--- src/rtl/seq_s_pg_rca16.sv ---
// Serial signed N-bit adder/subtractor: one 16-bit propagate/generate ripple slice per cycle.
// The result is sign-extended to N+1 bits, and a signed-overflow flag is produced at completion.
module seq_s_pg_rca16 #(
    parameter int unsigned WORDS = 4
) (
    input  logic                  clk,
    input  logic                  rst,
    input  logic                  start,
    input  logic                  sub,
    input  logic [16*WORDS-1:0]   a,
    input  logic [16*WORDS-1:0]   b,
    output logic                  busy,
    output logic                  done,
    output logic [16*WORDS:0]     out,
    output logic                  ovf
);

    localparam int unsigned N  = 16 * WORDS;
    localparam int unsigned SW = 16;
    localparam int unsigned KW = (WORDS > 1) ? $clog2(WORDS) : 1;

    typedef enum logic [1:0] {
        IDLE = 2'd0,
        RUN  = 2'd1,
        DONE = 2'd2
    } state_t;

    state_t        state_q;
    state_t        state_d;
    logic [N-1:0]  a_q;
    logic [N-1:0]  b_q;
    logic          carry_q;
    logic [KW-1:0] k_q;

    logic [KW+3:0] idx;
    logic          last;
    logic [SW-1:0] as;
    logic [SW-1:0] bs;
    logic [SW-1:0] p;
    logic [SW-1:0] g;
    logic [SW-1:0] s;
    logic [SW:0]   c;
    logic          ext;

    assign idx  = {k_q, 4'b0000};
    assign last = (k_q == KW'(WORDS - 1));
    assign as   = a_q[idx +: SW];
    assign bs   = b_q[idx +: SW];

    // Single 16-bit propagate/generate ripple slice, fed from the latched operands.
    always_comb begin
        p    = as ^ bs;
        g    = as & bs;
        c    = '0;
        s    = '0;
        c[0] = carry_q;
        for (int i = 0; i < int'(SW); i++) begin
            c[i+1] = g[i] | (p[i] & c[i]);
            s[i]   = p[i] ^ c[i];
        end
        ext = as[SW-1] ^ bs[SW-1] ^ c[SW];
    end

    // Next-state logic.
    always_comb begin
        state_d = state_q;
        case (state_q)
            IDLE:    if (start) state_d = RUN;
            RUN:     if (last)  state_d = DONE;
            DONE:    state_d = IDLE;
            default: state_d = IDLE;
        endcase
    end

    // State register, operand latches, slice writes; busy/done track the next state.
    always_ff @(posedge clk) begin
        if (rst) begin
            state_q <= IDLE;
            busy    <= 1'b0;
            done    <= 1'b0;
            out     <= '0;
            ovf     <= 1'b0;
            carry_q <= 1'b0;
            k_q     <= '0;
            a_q     <= '0;
            b_q     <= '0;
        end else begin
            state_q <= state_d;
            busy    <= (state_d != IDLE);
            done    <= (state_d == DONE);
            case (state_q)
                IDLE: begin
                    if (start) begin
                        a_q     <= a;
                        b_q     <= sub ? ~b : b;
                        carry_q <= sub;
                        k_q     <= '0;
                        ovf     <= 1'b0;
                    end
                end
                RUN: begin
                    out[idx +: SW] <= s;
                    carry_q        <= c[SW];
                    if (last) begin
                        out[N] <= ext;
                        ovf    <= ext ^ s[SW-1];
                    end else begin
                        k_q <= k_q + KW'(1);
                    end
                end
                default: ;
            endcase
        end
    end

endmodule

--- config.mk ---
export PLATFORM = asap7
export DESIGN_NAME = seq_s_pg_rca16
export DESIGN_NICKNAME = d
export VERILOG_FILES = /design/src/rtl/seq_s_pg_rca16.sv
export SDC_FILE = /design/constraint.sdc
export NUM_CORES = 1
export LEC_CHECK = 0
export BUFFER_PORTS_ARGS = -buffer_cell BUFx2_ASAP7_75t_R
export CAP_MARGIN = 40
export CORE_MARGIN = 3
export CORE_UTILIZATION = 39
export CORNER = BC
export CTS_CLUSTER_SIZE = 30
export DETAILED_ROUTE_END_ITERATION = 10
export MAX_ROUTING_LAYER = M5
export PLACE_DENSITY = 0.68
export SLEW_MARGIN = 20
export SYNTH_ARGS = -nofsm -noshare
export SYNTH_HDL_FRONTEND = slang
export SYNTH_SLANG_ARGS = --single-unit
--- constraint.sdc ---
# times in ps, capacitances in fF
create_clock -name clk -period 700 [get_ports clk]
set_clock_uncertainty 5 [all_clocks]
set_input_delay 70 -clock clk [delete_from_list [all_inputs] [get_ports clk]]
set_output_delay 70 -clock clk [all_outputs]
set_load 2 [all_outputs]
Yosys cells after proc, flatten, opt, wreduce, memory -nomap -nowiden
Index checks and enable logic that the tools add are counted.
- register bits after elaboration: 201
- bits of input ports: 132
- output and inout port bits: 68
- word-level logic and storage cells: 96
- add/sub/neg operators: 2
- equal/unequal tests: 6
- shift operators: 4
- muxes and demuxes: 14
- bitwise operators: 54
- reduce and logical (&&, ||, !) cells: 7
- operators with widths (cell ; count):
    $shiftx 64x7->16 ; 2
    $bwmux 65 ; 1
    $shift 16x8->65 const A ; 1
    $shiftx 16x8->65 ; 1
    $mux 64 ; 1
    $not 64->64 ; 1
    $xor 1x1->1 ; 19
    $and 1x1->1 ; 16
    $and 16x16->16 ; 1
    $or 1x1->1 ; 16
    $xor 16x16->16 ; 1
    $mux 2 ; 4
    $neg 6->8 ; 1
    $pmux 2 s2 ; 2
    $ne 2x2->1 const B ; 3
    $reduce_and 3->1 ; 2
    $eq 2x2->1 const B ; 2
    $mux 1 ; 4
    $pmux 1 s2 ; 2
    $reduce_and 2->1 ; 2
    $reduce_bool 2->1 ; 2
    $add 2x1->2 const B ; 1
    $eq 2x1->1 const B ; 1
    $logic_not 2->1 ; 1

Depth between registers and ports, before layout
Gate-level depths: netlist (run 1).
- depth in word-level cells: 38
- depth in mapped cells: 38
- mapped depth without buffers: 36

Worst setup path after synthesis (run 1)
OpenSTA, ideal clock, no wires.
- path type: register -> register
- start: register k_q[0]
- end: register ovf
- library setup time: 15.3 ps
- data arrival time: 696.5 ps
- required time: 679.7 ps
- slack: -16.8 ps
- stages on the path, launching flop included: 39
- path buffers: 2
- clock period less this slack: 716.8 ps
- cell sequence: DFFHQNx1 BUFx3 BUFx2 NAND2x1 OA211x2 INVx1 OA21x2 FAx1 FAx1 INVx1 FAx1 INVx1 FAx1 INVx1 FAx1 INVx1 FAx1 INVx1 (+3 left out) INVx1 FAx1 INVx1 FAx1 INVx1 FAx1 INVx1 FAx1 INVx1 FAx1 INVx1 FAx1 FAx1 INVx1 FAx1 XNOR2x2 OR5x1 NAND2x1
- cells in the longest elaborated chain, start to end: 38
- elaborated cells on any way between the ends: 45
- classes of those cells: eq/ne (2); shift (2); mux (2); bitwise (38); reduce/logical (1)
- ends and longest elaborated chain (what ; RTL line ; text):
    start, declared ; 33 ; logic [KW-1:0] k_q;
    start signal, assigned ; 108 ; k_q <= k_q + KW'(1);
    $shiftx 64x7->16 (on tied branches) ; 47, 48 ;
    $xor 16x16->16 ; 52 ; p = as ^ bs;
    $and 1x1->1 ; 58 ; c[i+1] = g[i] | (p[i] & c[i]);
    $or 1x1->1 ; 58 ;
    $and 1x1->1 ; 58 ;
    $or 1x1->1 ; 58 ;
    $and 1x1->1 ; 58 ;
    $or 1x1->1 ; 58 ;
    (+22 left out) ; n/a ;
    $and 1x1->1 ; 58 ;
    $or 1x1->1 ; 58 ;
    $and 1x1->1 ; 58 ;
    $or 1x1->1 ; 58 ;
    $xor 1x1->1 ; 61 ; ext = as[SW-1] ^ bs[SW-1] ^ c[SW];
    $xor 1x1->1 ; 106 ; ovf <= ext ^ s[SW-1];
    $mux 1 ; 104 ; if (last) begin
    $pmux 1 s2 ; 91 ; case (state_q)
    end signal, assigned ; 106 ;
    end, declared ; 15 ; output logic ovf
Parallel ways exist; a longest one is shown, timed or not. The select of a mux whose other input is x is not followed.
A chain may end at the register's enable or synchronous reset.

Worst setup path after layout (run 1)
Same ends and word-level chain as after synthesis.

==> results of run 1 <==
-- cell usage after synthesis --
| library cell | instances | area share |
|---|---|---|
| AND2x2 | 8 | 0.0048 |
| AND3x1 | 2 | 0.0012 |
| AND4x1 | 2 | 0.0014 |
| AO21x1 | 48 | 0.029 |
| AO221x1 | 1 | 0.0010 |
| AOI211x1 | 1 | 0.0012 |
| BUFx12f | 3 | 0.0054 |
| BUFx2 | 64 | 0.032 |
| BUFx3 | 15 | 0.0090 |
| BUFx4f | 8 | 0.0064 |
| BUFx6f | 5 | 0.0050 |
| DFFHQNx1 | 200 | 0.40 |
| FAx1 | 17 | 0.024 |
| INVx1 | 149 | 0.045 |
| INVx2 | 1 | 0.00040 |
| INVx6 | 1 | 0.00080 |
| NAND2x1 | 208 | 0.13 |
| NOR2x1 | 16 | 0.0096 |
| OA211x2 | 220 | 0.18 |
| OA21x2 | 8 | 0.0056 |
| OAI21x1 | 19 | 0.015 |
| OAI22x1 | 1 | 0.0010 |
| OR2x2 | 29 | 0.017 |
| OR3x1 | 6 | 0.0036 |
| OR3x2 | 1 | 0.00070 |
| OR4x1 | 5 | 0.0035 |
| OR5x1 | 1 | 0.00080 |
| XNOR2x2 | 30 | 0.033 |
| XOR2x2 | 35 | 0.039 |
-- power groups by stage --
stage          logic [W]  registers [W]  clock network [W]
6_report        0.000244       0.000492           0.000343
5_1_grt         0.000256       0.000493           0.000358
4_1_cts         0.000243       0.000493           0.000346
3_5_place_dp    0.000242       0.000506                  0
3_3_place_gp    0.000239       0.000507                  0
2_1_floorplan   0.000196       0.000502                  0
-- through the flow --
stage / std cells / setup TNS (ps) / area, sq um / hold WS, ps
final: 1409 / 0 / 166.4 / 16.58
after global routing: 1409 / -20.02 / 166.4 / 13.22
after CTS: 1406 / 0 / 166.0 / 15.58
after detailed placement: 1374 / -1.133 / 160.3 / 38.10
after global placement: 1361 / 0 / 156.8 / 38.32
after floorplan: 1104 / -7.668 / 145.5 / 36.11
-- critical path: cells and delay by family, from the launching register on --
kind,cells,cell delay [ps]
compound gates,2,44
xor+xnor,1,30
fa+ha+maj,16,314
buf+inv,15,187
flops,1,51
simple gates,3,50
-- final cells by class --
class / count / share of cell area
well taps: 140 / 0.02454
clock buffers: 20 / 0.02252
repair buffers: 228 / 0.1187
inverters: 151 / 0.04049
multi-input cells: 658 / 0.4314
flip-flops and latches: 200 / 0.3507
clock inverters: 12 / 0.01166
-- timing repair --
item / 4_1_cts / 5_1_grt
setup buffers: 0 / 2
hold buffers: 0 / 0
resized for setup: 0 / 2
setup endpoints to repair: 0 / 3
endpoints found under the hold margin: 0 / 0
-- metal layers --
layer,share of wire,GRT usage
M7,0,-
M6,0,-
M5,0.059,0.02637
M4,0.14,0.04353
M3,0.41,0.1139
M2,0.39,0.1490
-- cells by family after synthesis --
family / Yosys count / synth area share
AO/OA/AOI/OAI: 298 / 0.2298
XOR/XNOR: 65 / 0.07182
adder cells (fa/ha/maj): 17 / 0.02391
buffers and inverters: 246 / 0.1042
flip-flops: 200 / 0.4018
AND/OR/NAND/NOR: 278 / 0.1685
-- final timing paths --
kind | from | endpoint | cells after the start | slack (ps)
worst min-delay path | a[37] | a_q[37] | 2 | 17
worst max-delay path | k_q[0] | ovf | 37 | 10
worst min register to register | out[0] | out[0] | 2 | 39
worst max register to register | k_q[0] | ovf | 37 | 10
-- flip-flops by register name, indices dropped and copies added (netlist names) --
signal / flops
done: 1
busy: 1
k_q: 2
carry_q: 1
ovf: 1
b_q: 64
a_q: 64
state_q: 1
out: 65
==> results.py, run 1 <==
metrics = {
    "outcome": {
        "outcome": "completed",
    },
    "floorplan": {
        "core_sq_um": 363.3,
        "num_io_pins": 200,
        "die_w_microns": 25.29,
        "die_h_microns": 25.29,
        "floorplan.rows": 70,
        "start_util": 0.3995,
        "fp.dieArea_sq_um": 639.7,
    },
    "drt": {
        "routed_wirelength_mm": 3.652,
        "wl_m3_mm": 1.500,
        "route.detailed.drc": 0,
        "via_count": 9920,
        "wl_per_cell_microns": 2.592,
        "route.m4.wl_microns": 499,
        "vias_per_cell": 7.040,
        "detail_route.iter0.violations": 407,
        "final_antenna_net_count": 0,
        "m2Wirelength_mm": 1.436,
        "drtPass1Iterations": 4,
    },
    "cts": {
        "cts_tree": "done",
        "clkSinkCount": 200,
        "clk_latency_ps": 70,
        "cts_buffers": 17,
        "cts.path.max_buffers": 2,
        "cts_max_level": 4,
        "clk_pin_slew_ps": 16,
        "cts_root_buf": "BUFx4",
    },
    "power_and_ir_drop": {
        "p_switching_w": 0.0003202,
        "p_int_w": 0.0007586,
        "power_leakage_nw": 112.3,
        "netSwitchingFraction": 0.2967,
        "comb_power_share": 0.226,
        "ir_drop_v": 0.002528,
        "clockPowerShare": 0.318,
        "p_total_w": 0.001079,
        "seq_power_share": 0.456,
        "powerDensity_mw_per_mm2": 6485,
    },
    "cells_and_area": {
        "area_delta_synth_final_pct": 14.60,
        "final_util": 0.4579,
        "layout.nets": 1405,
        "num-fill-cells": 1844,
        "final_common_cell": "OA211x2",
        "num_antenna_cells": 0,
        "final_cell_mix": "220 x OA211x2, 208 x NAND2x1, 202 x BUFx2",
        "drive_above_1_share": 0.4704,
        "multi_input_comb_area_sq_um": 71.76,
        "seq_area_sq_um": 58.35,
    },
    "min_path": {
        "hold_class": "in -> reg",
    },
    "synthesis": {
        "syn-mean-instance-area_sq_um": 0.1315,
        "yosys_warnings": 1,
        "ys_types": 29,
        "ys_seq_area_frac": 0.4018,
        "synthesis.instances": 1104,
        "syn_area_sq_um": 145.2,
        "ys_ff_latch": 200,
        "syn_nets": 1253,
    },
    "critical_path": {
        "crit_required_ps": 755,
        "worstSetupPathType": "reg -> reg",
        "max_stage_delay_ps": 51,
        "cp_max_fo": 5,
        "path_common_cell": "FAx1",
        "start_kind": "register",
        "crit_path_end_kind": "register",
        "critPathArrivalTime_ps": 745,
        "cp_slowest_cell": "DFFHQNx3",
    },
    "timing": {
        "setup_viol": 0,
        "slew_headroom": 0.6011,
        "min_period_ps": 690.1,
        "fmaxAchievable_mhz": 1449,
        "slew_violations": 0,
        "grt_setup_unrepaired": "true",
        "fin_crit_sh": 0.9859,
        "tightest_slew_ps": 127.6,
        "hold_violations": 0,
        "worst_slack_ps": 9.873,
    },
    "global_routing": {
        "grt_max_degree": 77,
        "grt_pass1_wl_mm": 5.370,
        "globalRouteTotalUtil": 0.08745,
        "gr-total-overflow": 0,
        "grt_pass1_vias": 8938,
    },
    "place": {
        "io_buffers": 199,
        "gp_congestion": 0.6470,
        "post-dp-hpwl_mm": 2.882,
        "pre_cts_ws_ps": -1.133,
    },
    "run": {
        "maxCapViolations": 0,
    },
}
Power figures use the tool's default switching activity.
==> run 2: changes to the inputs <==
--- a/config.mk
+++ b/config.mk
@@ -7,7 +7,6 @@
 export LEC_CHECK = 0
 export BUFFER_PORTS_ARGS = -buffer_cell BUFx2_ASAP7_75t_R
 export CAP_MARGIN = 40
-export CORE_MARGIN = 3
 export CORE_UTILIZATION = 39
 export CORNER = BC
 export CTS_CLUSTER_SIZE = 30
==> run 2 against run 1 <==
Against the previous run:
- register-to-register slack better by 4 ps
- clock-buffer cell count up 2
- first-iteration DRC count down 1.7%
- cell count up 0.57%
- maximum frequency up 0.64%
- critical path depth unchanged
- non-clock buffer count up 6
- flip-flop and latch count unchanged
- hold slack better by 1.3 ps
- combinational power about the same
- setup slack better by 4.4 ps
- critical path type unchanged
- largest cell class unchanged
- largest power group unchanged
==> results.py, run 2 (synthesized netlist as in run 1, its figures left out) <==
metrics = {
    "critical_path": {
        "start_kind": "register",
        "reg2reg_to": "ovf",
        "reg2reg_depth": 37,
        "r2r-start": "k_q[0]",
        "reg2reg_slack_ps": 14,
        "cp_slowest_cell": "DFFHQNx2",
        "max_stage_delay_ps": 45,
        "crit_required_ps": 750,
        "crit_path_end_kind": "register",
        "cp_max_fo": 6,
        "critPathArrivalTime_ps": 736,
        "cp_num_buf_inv": 15,
        "path_common_cell": "FAx1",
        "path_delay_family": "adder cells",
        "worstSetupPathType": "reg -> reg",
    },
    "drt": {
        "final_antenna_net_count": 0,
        "detail_route.iter0.violations": 400,
        "via_count": 9953,
        "wl_per_cell_microns": 2.267,
        "vias_per_cell": 7.024,
        "route.detailed.drc": 0,
        "drtPass1Iterations": 4,
        "routed_wirelength_mm": 3.212,
    },
    "power_and_ir_drop": {
        "p_total_w": 0.001094,
        "powerDensity_mw_per_mm2": 6560,
        "power_leakage_nw": 112.1,
        "ir_drop_v": 0.001881,
    },
    "timing": {
        "hold_violations": 0,
        "slew_headroom": 0.3885,
        "setup_viol": 0,
        "fin_crit_sh": 0.9796,
        "tightest_slew_ps": 195.7,
        "fmaxAchievable_mhz": 1458,
        "slew_violations": 0,
        "min_period_ps": 685.8,
        "grt_setup_unrepaired": "true",
    },
    "global_routing": {
        "grt_pass1_wl_mm": 4.927,
        "gr-total-overflow": 0,
        "grt_max_degree": 104,
        "globalRouteTotalUtil": 0.1111,
        "grt_pass1_vias": 9036,
    },
    "cells_and_area": {
        "largest_reg_flops": 65,
        "reg.largest.list": "out x65, a_q x64, b_q x64",
        "final_cell_mix": "220 x OA211x2, 207 x NAND2x1, 202 x BUFx2",
        "final_common_cell": "OA211x2",
        "final_util": 0.4526,
        "num_antenna_cells": 0,
        "top_register": "out",
        "drive_above_1_share": 0.4737,
        "area_delta_synth_final_pct": 14.91,
        "layout.nets": 1411,
    },
    "run": {
        "maxCapViolations": 0,
    },
    "floorplan": {
        "die_w_microns": 21.29,
        "fp.dieArea_sq_um": 453.3,
        "start_util": 0.3939,
        "core_sq_um": 368.5,
        "die_h_microns": 21.29,
        "floorplan.rows": 71,
        "num_io_pins": 200,
    },
    "cts": {
        "cts_max_level": 4,
        "clkSinkCount": 200,
        "cts_root_buf": "BUFx4",
        "cts_buffers": 17,
        "cts.path.max_buffers": 2,
        "clk_pin_slew_ps": 19,
        "clk_latency_ps": 67,
        "cts_tree": "done",
    },
    "place": {
        "io_buffers": 199,
        "post-dp-hpwl_mm": 2.449,
        "gp_congestion": 0.5943,
    },
    "min_path": {
        "hold_class": "in -> reg",
        "hold_end": "a_q[46]",
        "hp-start": "a[46]",
        "holdPathStages": 2,
    },
    "outcome": {
        "outcome": "completed",
    },
}
==> run 2: changes by cell type in the layout (fill, tap and decap cells not counted), sizes merged <==
| cell | change |
|---|---|
| BUF | +8 |
| INV | -4 |
| CKINVDC | +2 |
==> run 2: how the worst max path moves through the flow <==
stage          depth (start not counted)   start  endpoint
6_report                              37  k_q[0]       ovf
5_1_grt                               37  k_q[0]       ovf
4_1_cts                               35  k_q[1]       ovf
3_5_place_dp                          35  k_q[1]       ovf
3_3_place_gp                          35  k_q[0]       ovf
2_1_floorplan                         38  k_q[0]       ovf
==> run 2: layer usage <==
metal	global-route usage	wire, microns	vias up
M6	-	0	0
M4	0.02413	257	101
M1	-	-	3907
M5	0.02149	106	0
M3	0.1517	1420	575
M7	-	0	-
M2	0.2226	1427	5370
==> run 2: layout make-up <==
type,count,area [sq um]
Clock buffer,22,4.184
Clock inverter,10,2.260
Fill cell,1811,201.7
Inverter,151,6.707
Multi-Input combinational cell,658,71.82
Sequential cell,200,58.35
Tap cell,142,4.141
Timing Repair Buffer,234,19.33
==> run 2: power by group <==
part | internal, W | switching [W]
registers | 0.000470 | 0.0000218
logic | 0.000126 | 0.000118
clock network | 0.000178 | 0.000180
==> run 2: per-stage QoR <==
stage	instance area, sq um	setup slack (ps)	setup TNS [ps]	std cells	hold WS [ps]
CTS	166.2	3.224	0	1411	14.94
floorplan	145.5	-7.668	-7.668	1104	36.11
global placement	157.1	5.104	0	1368	37.96
detailed placement	159.5	-3.333	-3.333	1377	38.05
global route	166.8	-18.50	-18.50	1417	14.10
finish	166.8	14.25	0	1417	17.90
==> run 2: repair_timing <==
action,CTS,global route
pin swaps,0,6
endpoints found under the setup margin,1,2
hold buffers,0,0
cloned,0,1
resized for setup,1,1
setup buffers,2,6
